<file path="src/rtl/alu_arbiter_pkg.sv">
// Shared types and constants for the ALU arbiter: funct encoding, funct width and
// arbiter FSM state encodings.
package alu_arbiter_pkg;

  localparam int ALU_FUNCT_WIDTH = 4;

  localparam logic [ALU_FUNCT_WIDTH-1:0] ALU_ADD = 4'd0;
  localparam logic [ALU_FUNCT_WIDTH-1:0] ALU_SUB = 4'd1;
  localparam logic [ALU_FUNCT_WIDTH-1:0] ALU_AND = 4'd2;
  localparam logic [ALU_FUNCT_WIDTH-1:0] ALU_OR  = 4'd3;
  localparam logic [ALU_FUNCT_WIDTH-1:0] ALU_XOR = 4'd4;

  typedef enum logic [1:0] {
    ALU_ARB_IDLE = 2'd0,
    ALU_ARB_EXEC = 2'd1,
    ALU_ARB_RESP = 2'd2
  } arb_state_e;

  // Round-robin successor of a requester index, wrapping at nreq.
  function automatic int rr_next(input int idx, input int nreq);
    if (idx >= nreq - 1) begin
      return 0;
    end else begin
      return idx + 1;
    end
  endfunction

endpackage

</file>
<file path="src/rtl/alu_arbiter_rr_arbiter.sv">
// Reusable round-robin selector: picks the first asserted request at or after the
// pointer, wrapping modulo NREQ. Produces a one-hot grant and its encoded index.
module alu_rr_arbiter #(
  parameter int NREQ = 2,
  parameter int IDW  = 1
) (
  input  logic [NREQ-1:0] i_req,
  input  logic [IDW-1:0]  i_ptr,
  output logic [NREQ-1:0] o_grant,
  output logic [IDW-1:0]  o_idx,
  output logic            o_any
);

  logic [NREQ-1:0] w_grant;
  logic [IDW-1:0]  w_idx;
  logic [IDW-1:0]  w_pos;
  logic            w_found;
  int              w_sum;

  // Scan requesters in priority order starting from the pointer.
  always_comb begin
    w_grant = {NREQ{1'b0}};
    w_idx   = {IDW{1'b0}};
    w_pos   = {IDW{1'b0}};
    w_found = 1'b0;
    w_sum   = 0;
    for (int k = 0; k < NREQ; k++) begin
      w_sum = int'(i_ptr) + k;
      if (w_sum >= NREQ) begin
        w_sum = w_sum - NREQ;
      end else begin
        w_sum = w_sum;
      end
      w_pos = IDW'(w_sum);
      if (!w_found && i_req[w_pos]) begin
        w_found        = 1'b1;
        w_grant[w_pos] = 1'b1;
        w_idx          = w_pos;
      end else begin
        w_found = w_found;
      end
    end
  end

  assign o_grant = w_grant;
  assign o_idx   = w_idx;
  assign o_any   = w_found;

endmodule

</file>
<file path="src/rtl/alu_arbiter.sv">
// Shares one combinational ALU between NREQ requesters: round-robin accept,
// registered ALU operands, one-cycle execute, registered response with backpressure.
module alu_arbiter
  import alu_arbiter_pkg::*;
#(
  parameter int N    = 32,
  parameter int NREQ = 2,
  parameter int IDW  = 1
) (
  input  logic                            clk,
  input  logic                            rst_n,
  input  logic [NREQ-1:0]                 req_valid,
  output logic [NREQ-1:0]                 req_ready,
  input  logic [NREQ*N-1:0]               req_x,
  input  logic [NREQ*N-1:0]               req_y,
  input  logic [NREQ*ALU_FUNCT_WIDTH-1:0] req_funct,
  output logic [N-1:0]                    alu_x,
  output logic [N-1:0]                    alu_y,
  output logic [ALU_FUNCT_WIDTH-1:0]      alu_funct,
  input  logic [N-1:0]                    alu_z,
  input  logic                            alu_equal,
  input  logic                            alu_zero,
  input  logic                            alu_overflow,
  output logic                            resp_valid,
  input  logic                            resp_ready,
  output logic [IDW-1:0]                  resp_id,
  output logic [N-1:0]                    resp_z,
  output logic                            resp_equal,
  output logic                            resp_zero,
  output logic                            resp_overflow
);

  arb_state_e                 r_state;
  logic [IDW-1:0]             r_ptr;
  logic [IDW-1:0]             r_id;
  logic [N-1:0]               r_alu_x;
  logic [N-1:0]               r_alu_y;
  logic [ALU_FUNCT_WIDTH-1:0] r_alu_funct;
  logic                       r_resp_valid;
  logic [IDW-1:0]             r_resp_id;
  logic [N-1:0]               r_resp_z;
  logic                       r_resp_equal;
  logic                       r_resp_zero;
  logic                       r_resp_overflow;

  logic                       w_idle;
  logic [NREQ-1:0]            w_req_gated;
  logic [NREQ-1:0]            w_grant;
  logic [IDW-1:0]             w_idx;
  logic                       w_any;
  logic [IDW-1:0]             w_ptr_nxt;
  logic [N-1:0]               w_x_arr [NREQ];
  logic [N-1:0]               w_y_arr [NREQ];
  logic [ALU_FUNCT_WIDTH-1:0] w_f_arr [NREQ];

  for (genvar gi = 0; gi < NREQ; gi++) begin : g_slice
    assign w_x_arr[gi] = req_x[gi*N +: N];
    assign w_y_arr[gi] = req_y[gi*N +: N];
    assign w_f_arr[gi] = req_funct[gi*ALU_FUNCT_WIDTH +: ALU_FUNCT_WIDTH];
  end

  assign w_idle      = (r_state == ALU_ARB_IDLE);
  assign w_req_gated = req_valid & {NREQ{w_idle}};
  assign w_ptr_nxt   = IDW'(rr_next(int'(w_idx), NREQ));

  alu_rr_arbiter #(
    .NREQ (NREQ),
    .IDW  (IDW)
  ) u_rr (
    .i_req   (w_req_gated),
    .i_ptr   (r_ptr),
    .o_grant (w_grant),
    .o_idx   (w_idx),
    .o_any   (w_any)
  );

  // Ready must read zero while reset is held even though the FSM sits in IDLE.
  assign req_ready = w_grant & {NREQ{rst_n}};

  // Arbiter FSM: accept in IDLE, settle ALU in EXEC, hold response in RESP.
  always_ff @(posedge clk or negedge rst_n) begin
    if (!rst_n) begin
      r_state         <= ALU_ARB_IDLE;
      r_ptr           <= {IDW{1'b0}};
      r_id            <= {IDW{1'b0}};
      r_alu_x         <= {N{1'b0}};
      r_alu_y         <= {N{1'b0}};
      r_alu_funct     <= {ALU_FUNCT_WIDTH{1'b0}};
      r_resp_valid    <= 1'b0;
      r_resp_id       <= {IDW{1'b0}};
      r_resp_z        <= {N{1'b0}};
      r_resp_equal    <= 1'b0;
      r_resp_zero     <= 1'b0;
      r_resp_overflow <= 1'b0;
    end else begin
      case (r_state)
        ALU_ARB_IDLE: begin
          if (w_any) begin
            r_alu_x     <= w_x_arr[w_idx];
            r_alu_y     <= w_y_arr[w_idx];
            r_alu_funct <= w_f_arr[w_idx];
            r_id        <= w_idx;
            r_ptr       <= w_ptr_nxt;
            r_state     <= ALU_ARB_EXEC;
          end else begin
            r_state <= ALU_ARB_IDLE;
          end
        end
        ALU_ARB_EXEC: begin
          r_resp_z        <= alu_z;
          r_resp_equal    <= alu_equal;
          r_resp_zero     <= alu_zero;
          r_resp_overflow <= alu_overflow;
          r_resp_id       <= r_id;
          r_resp_valid    <= 1'b1;
          r_state         <= ALU_ARB_RESP;
        end
        ALU_ARB_RESP: begin
          // No accept here: IDLE is always revisited before the next grant.
          if (resp_ready) begin
            r_resp_valid <= 1'b0;
            r_state      <= ALU_ARB_IDLE;
          end else begin
            r_state <= ALU_ARB_RESP;
          end
        end
        default: begin
          r_resp_valid <= 1'b0;
          r_state      <= ALU_ARB_IDLE;
        end
      endcase
    end
  end

  assign alu_x         = r_alu_x;
  assign alu_y         = r_alu_y;
  assign alu_funct     = r_alu_funct;
  assign resp_valid    = r_resp_valid;
  assign resp_id       = r_resp_id;
  assign resp_z        = r_resp_z;
  assign resp_equal    = r_resp_equal;
  assign resp_zero     = r_resp_zero;
  assign resp_overflow = r_resp_overflow;

endmodule

</file>
<file path="config.mk">
export PLATFORM = ihp-sg13g2
export DESIGN_NAME = alu_arbiter
export DESIGN_NICKNAME = d
export VERILOG_FILES = /design/src/rtl/alu_arbiter_pkg.sv /design/src/rtl/alu_arbiter_rr_arbiter.sv /design/src/rtl/alu_arbiter.sv
export SDC_FILE = /design/constraint.sdc
export NUM_CORES = 1
export LEC_CHECK = 0
export BUFFER_PORTS_ARGS = -buffer_cell sg13g2_buf_2
export CAP_MARGIN = 40
export CORE_MARGIN = 30
export CORE_UTILIZATION = 28
export DETAILED_ROUTE_END_ITERATION = 16
export SYNTH_ARGS = -nofsm -noshare
export SYNTH_HDL_FRONTEND = slang
export SYNTH_SLANG_ARGS = --single-unit
</file>
<file path="constraint.sdc">
create_clock -name clk -period 1.4 [get_ports clk]
set_input_delay 0.21 -clock clk [delete_from_list [all_inputs] [get_ports clk]]
set_output_delay 0.21 -clock clk [all_outputs]
set_load 0.005 [all_outputs]
</file>
<file path="ihp-sg13g2_excerpts/config.mk">
# Some lines of ihp-sg13g2/config.mk
# The design's config.mk overrides what is set with ?=.
export DONT_USE_CELLS += \
sg13g2_lgcp_1 \
sg13g2_sighold \
sg13g2_slgcp_1 \
sg13g2_dfrbp_2
export IO_PLACER_V ?= Metal2
export IO_PLACER_H ?= Metal3
export MIN_ROUTING_LAYER    ?= Metal2
export MAX_ROUTING_LAYER    ?= Metal5
</file>
<file path="ihp-sg13g2_excerpts/tech.lef">
# Some lines of ihp-sg13g2/lef/sg13g2_tech.lef
LAYER Metal2
  TYPE ROUTING ;
  DIRECTION VERTICAL ;
  PITCH 0.48 ;
  WIDTH 0.20 ;
END Metal2
LAYER Metal3
  TYPE ROUTING ;
  DIRECTION HORIZONTAL ;
  PITCH 0.42 ;
  WIDTH 0.20 ;
END Metal3
LAYER Metal4
  TYPE ROUTING ;
  DIRECTION VERTICAL ;
  PITCH 0.48 ;
  WIDTH 0.20 ;
END Metal4
LAYER Metal5
  TYPE ROUTING ;
  DIRECTION HORIZONTAL ;
  PITCH 0.42 ;
  WIDTH 0.20 ;
END Metal5
# Some lines of ihp-sg13g2/lef/sg13g2_stdcell.lef
SITE CoreSite
  CLASS CORE ;
  SIZE 0.48 BY 3.78 ;
END CoreSite
</file>
<file path="ihp-sg13g2_excerpts/setRC.tcl">
# Some lines of ihp-sg13g2/setRC.tcl
# kohm/um and pF/um, for estimates until the routed wires are extracted.
set_layer_rc -layer Metal2 -resistance 2.53519E-03 -capacitance 1.69121E-04
set_layer_rc -layer Metal3 -resistance 1.54329E-03 -capacitance 1.82832E-04
set_layer_rc -layer Metal4 -resistance 6.31424E-04 -capacitance 1.66454E-04
set_layer_rc -layer Metal5 -resistance 6.84051E-04 -capacitance 8.57431E-05
set_wire_rc -signal -resistance 2.07259E-03 -capacitance 1.73072E-04
set_wire_rc -clock -resistance 2.48603E-03 -capacitance 1.44812E-04
</file>
<file path="ihp-sg13g2_excerpts/cells.lib">
/* An excerpt, not the whole library; the values are those that the flow read. It holds, for a
   selection of cell families, the type with the most total area after synthesis of run 1. It also
   covers part of the worst setup path after synthesis of run 1. Some of that path's arcs have their
   delay table, in full. Everything else is left out. */
/* ihp-sg13g2/lib/sg13g2_stdcell_typ_1p20V_25C.lib */
library (sg13g2_stdcell_typ_1p20V_25C) {
  delay_model : table_lookup;
  capacitive_load_unit (1,pf);
  leakage_power_unit : "1pW";
  time_unit : "1ns";
  voltage_unit : "1V";
  nom_temperature : 25;
  nom_voltage : 1.2;
  operating_conditions (sg13g2_stdcell_typ_1p20V_25C) {
    process : 1;
    temperature : 25;
    voltage : 1.2;
  }
  lu_table_template (TIMING_DELAY_7x7ds1) {
    variable_1 : input_net_transition;
    variable_2 : total_output_net_capacitance;
  }
  cell (sg13g2_and3_1) {
    area : 12.7008;
    pin (X) {
      direction : "output";
      function : "(A*B*C)";
      max_capacitance : 0.3;
      timing () {
        related_pin : "C";
        timing_sense : positive_unate;
        timing_type : combinational;
        cell_rise (TIMING_DELAY_7x7ds1) {
          index_1 ("0.0186, 0.0966, 0.174, 0.3294, 0.6408, 1.263, 2.5074");
          index_2 ("0.001, 0.0234, 0.039, 0.0648, 0.108, 0.18, 0.3");
          values ( \
            "0.102966, 0.178324, 0.22243, 0.294124, 0.413739, 0.612853, 0.944214", \
            "0.132, 0.208011, 0.252019, 0.323793, 0.443281, 0.642261, 0.973695", \
            "0.152779, 0.230248, 0.274508, 0.346346, 0.466001, 0.665074, 0.997022", \
            "0.18448, 0.264937, 0.309197, 0.381143, 0.500783, 0.699853, 1.03113", \
            "0.230182, 0.31692, 0.361601, 0.433694, 0.553215, 0.752401, 1.08406", \
            "0.288852, 0.39, 0.4359, 0.508476, 0.62829, 0.827051, 1.15799", \
            "0.366046, 0.489932, 0.541633, 0.617824, 0.73948, 0.938305, 1.27002" \
          );
        }
      }
    }
    pin (A) {
      direction : "input";
      capacitance : 0.00253572;
    }
    pin (B) {
      direction : "input";
      capacitance : 0.00251441;
    }
    pin (C) {
      direction : "input";
      capacitance : 0.00252248;
    }
  }
  cell (sg13g2_buf_8) {
    area : 23.5872;
    cell_leakage_power : 692.69;
    pin (X) {
      direction : "output";
      function : "A";
      max_capacitance : 2.4;
    }
    pin (A) {
      direction : "input";
      capacitance : 0.00856578;
    }
  }
  cell (sg13g2_dfrbpq_1) {
    area : 48.9888;
    cell_leakage_power : 510.516;
    pin (Q) {
      direction : "output";
      function : "IQ";
      max_capacitance : 0.3;
    }
    pin (CLK) {
      direction : "input";
      capacitance : 0.00276968;
    }
    pin (D) {
      direction : "input";
      capacitance : 0.00141962;
    }
    pin (RESET_B) {
      direction : "input";
      capacitance : 0.00508666;
    }
    ff (IQ,IQN) {
      clear : "RESET_B'";
      clocked_on : "CLK";
      next_state : "D";
    }
  }
  cell (sg13g2_mux2_1) {
    area : 18.144;
    cell_leakage_power : 246.339;
    pin (X) {
      direction : "output";
      function : "(!S*A0)+(S*A1)";
      max_capacitance : 0.3;
    }
    pin (A0) {
      direction : "input";
      capacitance : 0.00278055;
    }
    pin (A1) {
      direction : "input";
      capacitance : 0.00288461;
    }
    pin (S) {
      direction : "input";
      capacitance : 0.00505031;
    }
  }
  cell (sg13g2_nand2b_2) {
    area : 14.5152;
    pin (Y) {
      direction : "output";
      function : "!(!A_N*B)";
      max_capacitance : 0.6;
      timing () {
        related_pin : "B";
        timing_sense : negative_unate;
        timing_type : combinational;
        cell_rise (TIMING_DELAY_7x7ds1) {
          index_1 ("0.0186, 0.0966, 0.174, 0.3294, 0.6408, 1.263, 2.5074");
          index_2 ("0.001, 0.0468, 0.078, 0.1296, 0.216, 0.36, 0.6");
          values ( \
            "0.0202435, 0.0865096, 0.129812, 0.201265, 0.320846, 0.520404, 0.852267", \
            "0.0386663, 0.129232, 0.174052, 0.245891, 0.36561, 0.564777, 0.897035", \
            "0.0476274, 0.162803, 0.213004, 0.287592, 0.407751, 0.60722, 0.939566", \
            "0.0583071, 0.215122, 0.278341, 0.36516, 0.493253, 0.695358, 1.02753", \
            "0.0696699, 0.29076, 0.37596, 0.489502, 0.644076, 0.865425, 1.2064", \
            "0.0788589, 0.387043, 0.50979, 0.664964, 0.869806, 1.14435, 1.532", \
            "0.0788599, 0.503476, 0.67855, 0.903463, 1.19085, 1.56368, 2.05773" \
          );
        }
      }
    }
    pin (A_N) {
      direction : "input";
      capacitance : 0.00219968;
    }
    pin (B) {
      direction : "input";
      capacitance : 0.00561566;
    }
  }
  cell (sg13g2_nand4_1) {
    area : 10.8864;
    cell_leakage_power : 91.5718;
    pin (Y) {
      direction : "output";
      function : "!(A*B*C*D)";
      max_capacitance : 0.3;
    }
    pin (A) {
      direction : "input";
      capacitance : 0.00287103;
    }
    pin (B) {
      direction : "input";
      capacitance : 0.00301034;
    }
    pin (C) {
      direction : "input";
      capacitance : 0.00302907;
    }
    pin (D) {
      direction : "input";
      capacitance : 0.00299934;
    }
  }
  cell (sg13g2_o21ai_1) {
    area : 9.072;
    cell_leakage_power : 126.64;
    pin (Y) {
      direction : "output";
      function : "!((A1+A2)*B1)";
      max_capacitance : 0.3;
    }
    pin (A1) {
      direction : "input";
      capacitance : 0.00337155;
    }
    pin (A2) {
      direction : "input";
      capacitance : 0.0033406;
    }
    pin (B1) {
      direction : "input";
      capacitance : 0.00320963;
    }
  }
}
</file>
== Word-level counts from Yosys, hierarchy flattened ==
Cells that the tools add are included.

* Register bits after elaboration: 109
* Bits of input ports: 176
* Output and inout bits: 107
* Logic and storage cells: 70

* $add $sub $neg: 4
* Order comparisons: 8
* Equality and inequality tests: 3
* Mux-type cells: 31
* Bitwise logic cells: 5
* Reductions and logical operators: 7

{| class="wikitable"
|+ Operator list
! cell !! count
|-
| 2-to-1 mux 32 bit || 6
|-
| 2-to-1 mux 1 bit || 15
|-
| 2-to-1 mux 4 bit || 3
|-
| 2-to-1 mux 2 bit || 3
|-
| one-hot mux 2 bit (3 select lines) || 1
|-
| bitwise AND 2 bit || 2
|-
| greater-or-equal comparator 2 bit (second input constant) || 2
|-
| < comparator 1 x 2 -> 1 bit (second input constant) || 2
|-
| AND reduction 2 bit || 2
|-
| greater-or-equal comparator 1 bit (second input constant) || 3
|-
| logical AND 1 bit || 3
|-
| one-hot mux 1 bit (3 select lines) || 1
|-
| adder 1 x 1 -> 2 bit (second input constant) || 1
|-
| demux 1 bit (select 1 bit) || 2
|-
| equality test 2 x 1 -> 1 bit (second input constant) || 1
|-
| equality test 2 bit (second input constant) || 1
|-
| greater-or-equal comparator 1 x 2 -> 1 bit (second input constant) || 1
|-
| zero test 2 bit || 1
|-
| inequality test 2 bit (second input constant) || 1
|-
| NOT 1 -> 2 bit || 1
|-
| bitwise OR 2 bit || 1
|-
| subtractor 1 bit (second input constant) || 2
|-
| adder 1 bit (second input constant) || 1
|-
| zero test 1 bit || 1
|-
| NOT 1 bit || 1
|}

== Depth between registers and ports, before layout ==
Gate-level depths: netlist of run 1.

* Word-level depth: 12
* Gate-level depth with buffers: 7
* Depth with buffers taken out: 3

== Modules after synthesis ==
Synthesis of run 1 repeated with hierarchy kept, for this count alone.

* Cells, all modules: 322
* Area total of the unflattened synthesis: 9066.6 um^2

{| class="wikitable"
|+ Modules (own cells, without submodules)
! module !! times used !! cells each !! area an instance (um^2) !! sequential area each (um^2)
|-
| alu_arbiter || 1 || 316 || 9017.6 || 5339.8
|-
| alu_rr_arbiter || 1 || 6 || 49.0 || 0.0
|}

== Least setup slack after synthesis of run 1 ==
No wires, ideal clock.

* Path type: in2out
* Start point: input req_valid[0]
* End point: output req_ready[1]
* Data arrival time: 0.686 ns
* Data required time: 1.190 ns
* Setup slack: 0.504 ns
* Cell stages on the path: 6
* Path buffers: 3
* Path through: buf_8 -> nand2b_2 -> buf_4 -> buf_8 -> and3_1 -> and2_1

* Longest elaborated chain between the ends: 8

{| class="wikitable"
|+ RTL lines
! what !! line !! RTL
|-
| from (decl) || alu_arbiter.sv:12 || <nowiki>input logic [NREQ-1:0] req_valid,</nowiki>
|-
| bitwise AND 2 bit (*) || alu_arbiter.sv:63 || <nowiki>assign w_req_gated = req_valid & {NREQ{w_idle}};</nowiki>
|-
| 2-to-1 mux 1 bit (not written as such) (2 in series) || alu_arbiter_rr_arbiter.sv:35 || <nowiki>if (!w_found && i_req[w_pos]) begin</nowiki>
|-
| 2-to-1 mux 1 bit || alu_arbiter_rr_arbiter.sv:35 ||
|-
| zero test 1 bit || alu_arbiter_rr_arbiter.sv:35 ||
|-
| logical AND 1 bit || alu_arbiter_rr_arbiter.sv:35 ||
|-
| 2-to-1 mux 2 bit (*) || alu_arbiter_rr_arbiter.sv:35 ||
|-
| bitwise AND 2 bit (*) || alu_arbiter.sv:78 || <nowiki>assign req_ready = w_grant & {NREQ{rst_n}};</nowiki>
|-
| to (decl) || alu_arbiter.sv:13 || <nowiki>output logic [NREQ-1:0] req_ready,</nowiki>
|}

Mark *: on every way between the ends. The rest lies on a longest branch, timed or not. The select of a mux whose other input is x is not followed.

== Final worst setup path of run 1 ==
* Start point: register r_state[0]
* End point: output req_ready[1]

* Longest elaborated chain between the ends: 9

{| class="wikitable"
|+ RTL lines
! what !! line !! RTL
|-
| from (decl) || alu_arbiter.sv:33 || <nowiki>arb_state_e r_state;</nowiki>
|-
| from (signal assigned) || alu_arbiter.sv:83 || <nowiki>r_state <= ALU_ARB_IDLE;</nowiki>
|-
| from (signal assigned) || alu_arbiter.sv:104 || <nowiki>r_state <= ALU_ARB_EXEC;</nowiki>
|-
| from (signal assigned) || alu_arbiter.sv:106 || <nowiki>r_state <= ALU_ARB_IDLE;</nowiki>
|-
| zero test 2 bit (*) || alu_arbiter.sv:62 || <nowiki>assign w_idle = (r_state == ALU_ARB_IDLE);</nowiki>
|-
| bitwise AND 2 bit (*) || alu_arbiter.sv:63 ||
|-
| 2-to-1 mux 1 bit (not written as such) (2 in series) || alu_arbiter_rr_arbiter.sv:35 ||
|-
| 2-to-1 mux 1 bit || alu_arbiter_rr_arbiter.sv:35 ||
|-
| zero test 1 bit || alu_arbiter_rr_arbiter.sv:35 ||
|-
| logical AND 1 bit || alu_arbiter_rr_arbiter.sv:35 ||
|-
| 2-to-1 mux 2 bit (*) || alu_arbiter_rr_arbiter.sv:35 ||
|-
| bitwise AND 2 bit (*) || alu_arbiter.sv:78 ||
|}

Marked as above.

== Use of the excerpt's cells after synthesis of run 1 ==
{| class="wikitable"
|+ Cells by type
! library cell !! count !! area of all instances (um^2)
|-
| dfrbpq_1 || 109 || 5339.8
|-
| nand4_1 || 136 || 1480.6
|-
| mux2_1 || 36 || 653.2
|-
| o21ai_1 || 70 || 635.0
|-
| buf_8 || 24 || 566.1
|-
| and3_1 || 2 || 25.4
|-
| nand2b_2 || 1 || 14.5
|-
| other types (14) || 126 || 1319.1
|-
| total || 504 || 10033.6
|}

== Worst setup path after synthesis of run 1, arc by arc ==
No wires, ideal clock.

* Path type: in2out
* Arrival at the input port: 0.2100 ns

{| class="wikitable"
|+ Arc by arc
! library cell !! pins !! edge in and out !! slew at the input (ns) !! load capacitance (pF) !! arc delay (ns)
|-
| buf_8 || A->X || fall->fall || 0.0000 || 0.0251 || 0.0626
|-
| nand2b_2 || B->Y || fall->rise || 0.0244 || 0.0039 || 0.0258
|-
| buf_4 || A->X || rise->rise || 0.0270 || 0.0220 || 0.0925
|-
| buf_8 || A->X || rise->rise || 0.0394 || 0.0363 || 0.0798
|-
| and3_1 || C->X || rise->rise || 0.0323 || 0.0053 || 0.1225
|-
| and2_1 || B->X || rise->rise || 0.0418 || 0.0050 || 0.0924
|}

* Data arrival time: 0.6857 ns
* Data required time: 1.1900 ns
* Setup slack: 0.5043 ns

==> impl_metrics.toml, run 1 <==
[floorplan]
tapCellCount = 0
pin_count = 283
chipHeight_um = 249.3
core_area_sq_um = 35650
initial_core_util_pct = 28.14
die_w_um = 249.3
die-area_sq_um = 62150
rows = 50

[worst_setup_path]
rr_startpoint = "r_state[0]"
r2r-end = "resp_overflow"
critPathMaxStageDelay_ps = 220
path_cells = "nor2_2, buf_8, and3_1, and2_1, buf_2"
worstPathArrival_ps = 1040
worstSetupPathType = "reg2out"
worst_ep_required_time_ps = 1190
r2r_slack_ps = 210
cp_top_family = "simple AND/OR/NAND/NOR gates"
cp-start-kind = "register"
crit_slowest_cell = "dfrbpq_1"
reg2reg_depth = 5
worstSetupEndpointType = "output port"
crit_cells = 5
path_max_fanout = 8
cp.buffers_inverters = 2

[place]
hpwl_mm = 28.00
io_buffers = 282
place_congestion = 0.5792
dp.cells = 845

[global_routing]
grt.overflow.total = 0
grt_pass1_wl_mm = 46.58
antenna_found_initial = 0
grt_pass1_vias = 5752
grt_use_total_pct = 6.865
grt_max_degree = 17

[sta]
slew_violations = 0
finalSetupViolations = 0
max_freq_mhz = 797.4
fin_skew_ps = 14.89
drv_fanout = 1
final-hold-violation-count = 0
tightest_slew_ps = 249.5
fin_crit_sh_pct = 89.57
final.setup.tns_ps = 0
period_minus_slack_ps = 1254
relSlewSlack_pct = 90.05
rsz0062_at_grt = "false"

[drt]
firstDrtPassIters = 4
vias = 5493
ant_nets = 0
drtIter0Drc = 502
finalWirelength_mm = 32.98
avgRoutedWirePerCell_um = 38.13
drc = 0
vias_per_cell = 6.350

[logic_synthesis]
ys.warnings.count = 1
synth_top_area_cell = "dfrbpq_1"
synth_nets = 680
netlist_top_cells_area = "dfrbpq_1 53%, nand4_1 15%, mux2_1 6.5%, o21ai_1 6.3%, nand3_1 6.1%"
netlist_area_sq_um = 10030
yosys.cell_types.count = 21
ys_seq_area_share_pct = 53.22
synth-seq-cells = 109
syn_inst = 504
synth.avg_cell_area_sq_um = 19.91
synth_top_area_share_pct = 53.22

[layout]
fillCellCount = 2257
antennaDiodeCount = 0
layout-drive-gt1-share_pct = 37.80
instances_no_fill = 865
syn_to_final_growth_pct = 33.02
nNetsFinal = 1040

[job]
max-cap-violations = 0

[clock_network]
cts_tree = "done"
postCtsSetupBuffers = 0
cts_resized = 0
cts-htree-levels = 4
ctsRootBufferMaster = "buf_8"
cts.clk_slew.worst_paths_ps = 30
ctsHoldBuffers = 0
numCtsBuffers = 17
cts_sinks = 109
clockBufferDepth = 2
clk-insertion-delay-late_ps = 310

[min_path]
worstHoldStart = "alu_z[2]"
worstHoldPathType = "in2reg"
min_path_cells = 2
min_to = "resp_z[2]"

[power]
leakagePower_uw = 1.486
peakVddDrop_v = 0.01455
power.density_nw_per_um2 = 1064

[outcome]
violations = "fanout limit"
status = "finished with violations"
Yosys cell counts, drive strengths merged:
library cell and number:
a21o 3, mux2 36, or2 1, inv 2, nand2b 2, buf 68
nor2b 1, nand2 1, o21ai 70, and2 2, nor2 3, nand4 136
and3 2, nand3 68, dfrbpq 109
how the worst max path moves through the flow:
stage,from,end,slack [ps]
global placement,req_valid[1],alu_x[17],210
finish,r_state[0],req_ready[1],150
global route,r_state[1],req_ready[1],20
CTS,r_state[0],req_ready[1],40
detailed placement,req_valid[1],alu_x[17],210
floorplan,req_valid[0],req_ready[1],500
layer usage:
layer / GRT usage [%] / routed length, um / vias to the layer above
Metal5: 0 / 6 / -
Metal4: 0.07672 / 1004 / 2
Metal3: 10.34 / 14300 / 163
Metal2: 17.84 / 17680 / 2595
Metal1: - / - / 2733
through the flow:
step                util [%]  hold slack, ps  cell area [sq um]  worst slack (ps)  total power (uW)
global placement       35.26           299.0              12570             214.8             11580
floorplan                  -           291.3              10030             504.3              9944
global route           37.44           25.75              13350             22.55             15000
CTS                    37.42           67.46              13340             36.12             14340
finish                 37.44           87.40              13350             146.0             14210
detailed placement     35.28           303.1              12580             208.4             11660
power by group:
part | internal (uW) | switching, uW | total, uW
sequential | 6340 | 509 | 6850
clock | 1720 | 918 | 2640
combinational | 2320 | 2400 | 4720
layout make-up:
type | count | area (sq um) | area share (%)
Sequential cell | 109 | 5340 | 40.01
Timing Repair Buffer | 409 | 3685 | 27.61
Multi-Input combinational cell | 325 | 3545 | 26.56
Clock buffer | 17 | 749.3 | 5.614
Clock inverter | 3 | 16.33 | 0.1223
Inverter | 2 | 10.89 | 0.08157
flip-flops by register name (all words and copies together), names as in the netlist, 2 cells and up:
| name | count |
|---|---|
| alu_x | 32 |
| alu_y | 32 |
| resp_z | 32 |
| alu_funct | 4 |
| r_state | 2 |
kinds of logic after synthesis:
logic type	after synthesis	share of synthesized area, %
flip-flops	109	53.22
AO/OA/AOI/OAI	73	6.709
buffers and inverters	70	11.48
multiplexers	36	6.510
AND/OR/NAND/NOR	216	22.08
placed cells by master (no fill, tap or decap):
master,synthesis,layout
and3_1,2,2
dfrbpq_1,109,109
nor2b_1,1,1
mux2_1,36,36
nand2_1,1,1
nand3_1,68,68
buf_1,10,102
a21o_1,3,3
and2_1,2,2
buf_16,4,16
nand2b_1,1,1
or2_1,1,1
nor2_1,2,1
buf_8,24,9
buf_2,21,291
nor2_2,1,2
o21ai_1,70,70
inv_1,2,5
buf_4,9,8
nand2b_2,1,1
nand4_1,136,136
Note: power is estimated with default switching activity, not from simulation.
==> run 2: changes to the inputs <==
--- a/config.mk
+++ b/config.mk
@@ -12,4 +12,5 @@
 export DETAILED_ROUTE_END_ITERATION = 16
 export SYNTH_ARGS = -nofsm -noshare
 export SYNTH_HDL_FRONTEND = slang
+export SYNTH_HIERARCHICAL = 1
 export SYNTH_SLANG_ARGS = --single-unit
==> impl_metrics.toml, run 2 <==
[outcome]
status = "finished with violations"
violations = "fanout limit"

[logic_synthesis]
syn_inst = 322
synth-seq-cells = 109
netlist_top_cells_area = "dfrbpq_1 59%, mux2_1 33%, mux2_2 2.4%, buf_8 2.1%, buf_16 1.0%"
synth_ff_type = "dfrbpq_1"
yosys.cell_types.count = 20
ys.warnings.count = 4
synth_commonest_cells = "163 x mux2_1, 109 x dfrbpq_1, 11 x mux2_2"
ys_seq_area_share_pct = 58.90
synth_top_area_cell = "dfrbpq_1"
synth_most_common_cell = "mux2_1"
netlist_area_sq_um = 9067
synth_top_area_share_pct = 58.90
synth_nets = 498
synth.avg_cell_area_sq_um = 28.16

[floorplan]
tapCellCount = 0
die-area_sq_um = 57570
rows = 47
core_area_sq_um = 31890
chipHeight_um = 239.9
initial_core_util_pct = 28.43
pin_count = 283
die_w_um = 239.9

[layout]
nNetsFinal = 838
post-route-cell-area_sq_um = 12670
antennaDiodeCount = 0
final_common_cell = "buf_2"
syn_to_final_growth_pct = 39.72
layout-drive-gt1-share_pct = 52.19
final_cell_mix = "296 x buf_2, 163 x mux2_1, 107 x dfrbpq_1"
multi_input_area_sq_um = 3322
fillCellCount = 1938
ff_latch_area_sq_um = 5343

[global_routing]
grt_pass1_wl_mm = 36.15
grt_use_total_pct = 5.949
grt.overflow.total = 0
antenna_found_initial = 0
grt_max_degree = 17
grt_pass1_vias = 4190

[worst_setup_path]
cp.buffers_inverters = 3
path_cells = "nor2_2, and2_2, and2_2, buf_8, buf_4, buf_2, mux2_1, mux2_2"
worstSetupPathType = "reg2reg"
critPathMaxStageDelay_ps = 200
cp_top_family = "simple AND/OR/NAND/NOR gates"
crit_slowest_cell = "dfrbpq_2"
worst_ep_required_time_ps = 1580
path_max_fanout = 8
worstSetupEndpointType = "register"
cp-start-kind = "register"
worstPathArrival_ps = 1510
cp_common_cell = "and2_2"

[sta]
fin_skew_ps = 1.840
finalSetupViolations = 0
tightest_slew_ps = 242.4
final-hold-violation-count = 0
period_minus_slack_ps = 1326
setup_ws_ps = 74.24
fin_crit_sh_pct = 94.70
slew_violations = 0
drv_fanout = 1
max_freq_mhz = 754.3
relSlewSlack_pct = 90.33

[place]
place_congestion = 0.6302
io_buffers = 282
place_area_sq_um = 11840
pre_cts_slack_ps = -58.32
hpwl_mm = 22.70

[drt]
finalWirelength_mm = 26.35
drc = 0
ant_nets = 0
avgRoutedWirePerCell_um = 39.75
vias = 3647
firstDrtPassIters = 4
wl_metal4_um = 95
drtIter0Drc = 84
wl_metal3_mm = 13.04
vias_per_cell = 5.501
drt-metal2-wl_mm = 13.22

[clock_network]
ctsHoldBuffers = 0
numCtsBuffers = 17
clockBufferDepth = 2
clk-insertion-delay-late_ps = 300
cts-htree-levels = 4
ctsRootBufferMaster = "buf_8"
cts_tree = "done"
cts.clk_slew.worst_paths_ps = 30
cts_sinks = 109

[power]
leakagePower_uw = 1.302
peakVddDrop_v = 0.008580
power.density_nw_per_um2 = 1125

[min_path]
worstHoldPathType = "in2reg"

[job]
max-cap-violations = 0
run 2: changes by cell type in the layout (fill, tap and decap cells not counted), moves of 5 or more:
cell	previous run	this run
buf_1	102	30
nand4_1	136	0
nand3_1	68	0
mux2_2	0	11
mux2_1	36	163
o21ai_1	70	2
buf_2	291	296
run 2: cells by family (layout without fill, tap and decap cells):
logic type | count (synthesis) | in the layout | synth area share (%)
muxes | 174 | 174 | 35.04
DFF | 109 | 109 | 58.90
buffers and inverters | 24 | 365 | 4.503
and+or+nand+nor | 11 | 11 | 1.121
AOI/OAI and AO/OA | 4 | 4 | 0.4403
run 2: cell type report:
type / instances / share of cell area, %
repair buffers: 341 / 25.28
clock inverters: 3 / 0.1289
clock buffers: 17 / 5.915
multi-input cells: 189 / 26.22
flip-flops and latches: 109 / 42.18
inverters: 4 / 0.2721
run 2: final timing paths:
kind	depth (start not counted)	slack, ps	endpoint	start
worst min register to register	1	310	resp_z[22]	resp_z[22]
worst min-delay path	2	100	resp_z[22]	alu_z[22]
min in group asynchronous	1	170	alu_y[27]	rst_n
worst max register to register	8	70	alu_x[4]	r_state[0]
max in group asynchronous	4	790	resp_z[15]	rst_n
worst max-delay path	8	70	alu_x[4]	r_state[0]
run 2: timing repair:
action                     4_1_cts  5_1_grt
setup buffers                    0        5
resized for setup                3        4
pin swaps                        0        3
setup endpoints to repair        9       17
run 2: metal layers:
metal   vias to the layer above  global-route usage, %  share of wire, %
Metal1                     1914                      -                 -
Metal2                     1706                  13.55                50
Metal3                       27                  10.52                49
Metal4                        0                      0              0.36
Metal5                        -                      0                 0
run 2: worst register-to-register path: cells and delay by family (launching register included):
kind	cells	stage delay [ps]
buf+inv	3	320
flops	1	200
mux	2	340
simple gates	3	340
run 2: where the power goes:
group	switching [uW]	internal [uW]
Clock	872	1720
Combinational	1750	2980
Sequential	513	6410
run 2: stage by stage:
| stage | setup TNS, ps | hold WS (ps) | power, uW | instances | utilization [%] |
|---|---|---|---|---|---|
| 2_1_floorplan | 0 | 299.2 | 9671 | 322 | - |
| 3_5_place_dp | -300.5 | 308.6 | 11740 | 638 | 37.13 |
| 5_1_grt | -21.76 | 66.57 | 14930 | 663 | 39.72 |
| 6_report | 0 | 99.47 | 14250 | 663 | 39.72 |
| 3_3_place_gp | 0 | 306.5 | 11610 | 637 | 37.11 |
| 4_1_cts | 0 | 65.69 | 14400 | 658 | 39.56 |
==> run 3: changes to the inputs <==
--- a/config.mk
+++ b/config.mk
@@ -7,7 +7,7 @@
 export LEC_CHECK = 0
 export BUFFER_PORTS_ARGS = -buffer_cell sg13g2_buf_2
 export CAP_MARGIN = 40
-export CORE_MARGIN = 30
+export CORE_MARGIN = 25
 export CORE_UTILIZATION = 28
 export DETAILED_ROUTE_END_ITERATION = 16
 export SYNTH_ARGS = -nofsm -noshare
==> constraint.sdc (replaced) <==
create_clock -name clk -period 1.4 [get_ports clk]
set_input_delay 0.14 -clock clk [delete_from_list [all_inputs] [get_ports clk]]
set_output_delay 0.14 -clock clk [all_outputs]
set_load 0.005 [all_outputs]
==> impl_metrics.toml, run 3 (same netlist as run 2, synthesis figures left out) <==
[worst_setup_path]
path_max_fanout = 8
worst_ep_required_time_ps = 1260
critPathMaxStageDelay_ps = 210
path_cells = "nor2_2, and2_1, nand2b_1, and2_1, buf_4, and2_1, buf_2"
cp_top_family = "simple AND/OR/NAND/NOR gates"
worstPathArrival_ps = 1170
r2r_slack_ps = 90
cp-start-kind = "register"
r2r-end = "alu_x[12]"
worstSetupPathType = "reg2out"
reg2reg_depth = 9
cp_common_cell = "and2_1"
crit_slowest_cell = "dfrbpq_1"
cp.buffers_inverters = 2
worstSetupEndpointType = "output port"
rr_startpoint = "r_state[1]"

[clock_network]
cts.clk_slew.worst_paths_ps = 30
cts-htree-levels = 4
cts_sinks = 109
numCtsBuffers = 17
ctsRootBufferMaster = "buf_8"
clk-insertion-delay-late_ps = 300
cts_tree = "done"
postCtsSetupBuffers = 0
clockBufferDepth = 2

[sta]
slew_violations = 0
max_freq_mhz = 761.2
rsz0062_at_grt = "true"
finalSetupViolations = 0
relSlewSlack_pct = 90.94
fin_skew_ps = 3.295
drv_fanout = 1
final-hold-violation-count = 0
period_minus_slack_ps = 1314
fin_crit_sh_pct = 93.84
tightest_slew_ps = 227.1

[power]
comb_power_share_pct = 32.4
leakagePower_uw = 1.306
power_frac_clock_pct = 18.6
seqPwrFrac_pct = 49.1
power.density_nw_per_um2 = 1122
swShare_pct = 21.76
p_switching_uw = 3063
p_total_uw = 14070
p_int_uw = 11010
peakVddDrop_v = 0.01022

[floorplan]
core_area_sq_um = 31810
die-area_sq_um = 52870
tapCellCount = 0
chipHeight_um = 229.9
rows = 47
die_w_um = 229.9
pin_count = 283
initial_core_util_pct = 28.50

[global_routing]
grt_use_total_pct = 6.015
grt.overflow.total = 0
grt_pass1_vias = 4150
grt_pass1_wl_mm = 33.88
grt_max_degree = 17
antenna_found_initial = 0

[drt]
drc = 0
ant_nets = 0
wl_metal4_um = 294
wl_metal3_mm = 11.27
vias_per_cell = 5.476
finalWirelength_mm = 24.58
firstDrtPassIters = 4
avgRoutedWirePerCell_um = 37.36
drtIter0Drc = 119
drt-metal2-wl_mm = 13.02
vias = 3603

[layout]
nNetsFinal = 833
final_cell_mix = "297 x buf_2, 163 x mux2_1, 109 x dfrbpq_1"
layout-drive-gt1-share_pct = 51.06
antennaDiodeCount = 0
final_common_cell = "buf_2"
multi_input_area_sq_um = 3319
syn_to_final_growth_pct = 38.40
fillCellCount = 1925
post-route-cell-area_sq_um = 12550
ff_latch_area_sq_um = 5340

[place]
hpwl_mm = 21.00
io_buffers = 282
place_area_sq_um = 11720
place_congestion = 0.6126

[min_path]
worstHoldPathType = "in2reg"
min_to = "resp_z[0]"
min_path_cells = 2
worstHoldStart = "alu_z[0]"

[outcome]
violations = "fanout limit"
status = "finished with violations"

[job]
max-cap-violations = 0
[run 3: changes by cell type in the layout (fill, tap and decap cells not counted), sizes merged]
cell / previous run / this run
dlygate4sd3: 0 / 2
buf: 358 / 351
[run 3: layout make-up]
class / instances / area share [%]
multi-input combinational: 189 / 26.45
clock buffer: 17 / 5.972
sequential: 109 / 42.55
timing repair buffer: 336 / 24.62
clock inverter: 3 / 0.1301
inverter: 4 / 0.2747
[run 3: power by group through the flow]
stage / Clock (uW) / Combinational [uW] / Sequential [uW]
2_1_floorplan: 0 / 2780 / 6890
3_3_place_gp: 0 / 4550 / 6920
3_5_place_dp: 0 / 4590 / 6960
4_1_cts: 2680 / 4610 / 6930
5_1_grt: 2780 / 4920 / 7040
6_report: 2610 / 4550 / 6910
[run 3: per-layer routing]
| layer | GRT usage (%) | up-vias | part of all wire [%] |
|---|---|---|---|
| Metal4 | 0.07538 | 0 | 1.2 |
| Metal5 | 0 | - | 0 |
| Metal2 | 14.51 | 1652 | 53 |
| Metal3 | 9.951 | 33 | 46 |
| Metal1 | - | 1918 | - |
[run 3: through the flow]
stage / cells / utilization, % / hold WS [ps] / setup slack (ps) / setup TNS (ps)
3_3_place_gp: 636 / 36.83 / 307.2 / 82.98 / 0
2_1_floorplan: 322 / - / 237.0 / 268.1 / 0
3_5_place_dp: 636 / 36.83 / 308.8 / 57.14 / 0
4_1_cts: 656 / 39.24 / 0.6862 / 19.35 / 0
5_1_grt: 658 / 39.45 / 1.035 / -25.53 / -63.66
6_report: 658 / 39.45 / 30.26 / 86.26 / 0
[run 3: worst max path at each step]
stage / start / depth (start not counted) / slack, ps / endpoint
2_1_floorplan: r_state[0] / 7 / 270 / alu_x[0]
3_3_place_gp: r_state[0] / 8 / 80 / alu_x[29]
5_1_grt: r_state[1] / 7 / -30 / req_ready[1]
6_report: r_state[1] / 7 / 90 / req_ready[1]
4_1_cts: r_state[1] / 7 / 20 / req_ready[1]
3_5_place_dp: r_state[1] / 8 / 60 / alu_x[17]
[run 3: worst register-to-register path, stage by stage, from the launching register on]
cell and delay [ps]:
dfrbpq_1 220, nor2_2 70, and2_1 100, nand2b_1 50
and2_1 120, buf_8 100, buf_4 120, buf_1 120
mux2_1 190, mux2_1 110
[run 3: repair_timing]
action,in CTS,in global routing
hold buffers,0,2
resized for setup,0,7
endpoints found under the hold margin,0,2
endpoints found under the setup margin,0,30
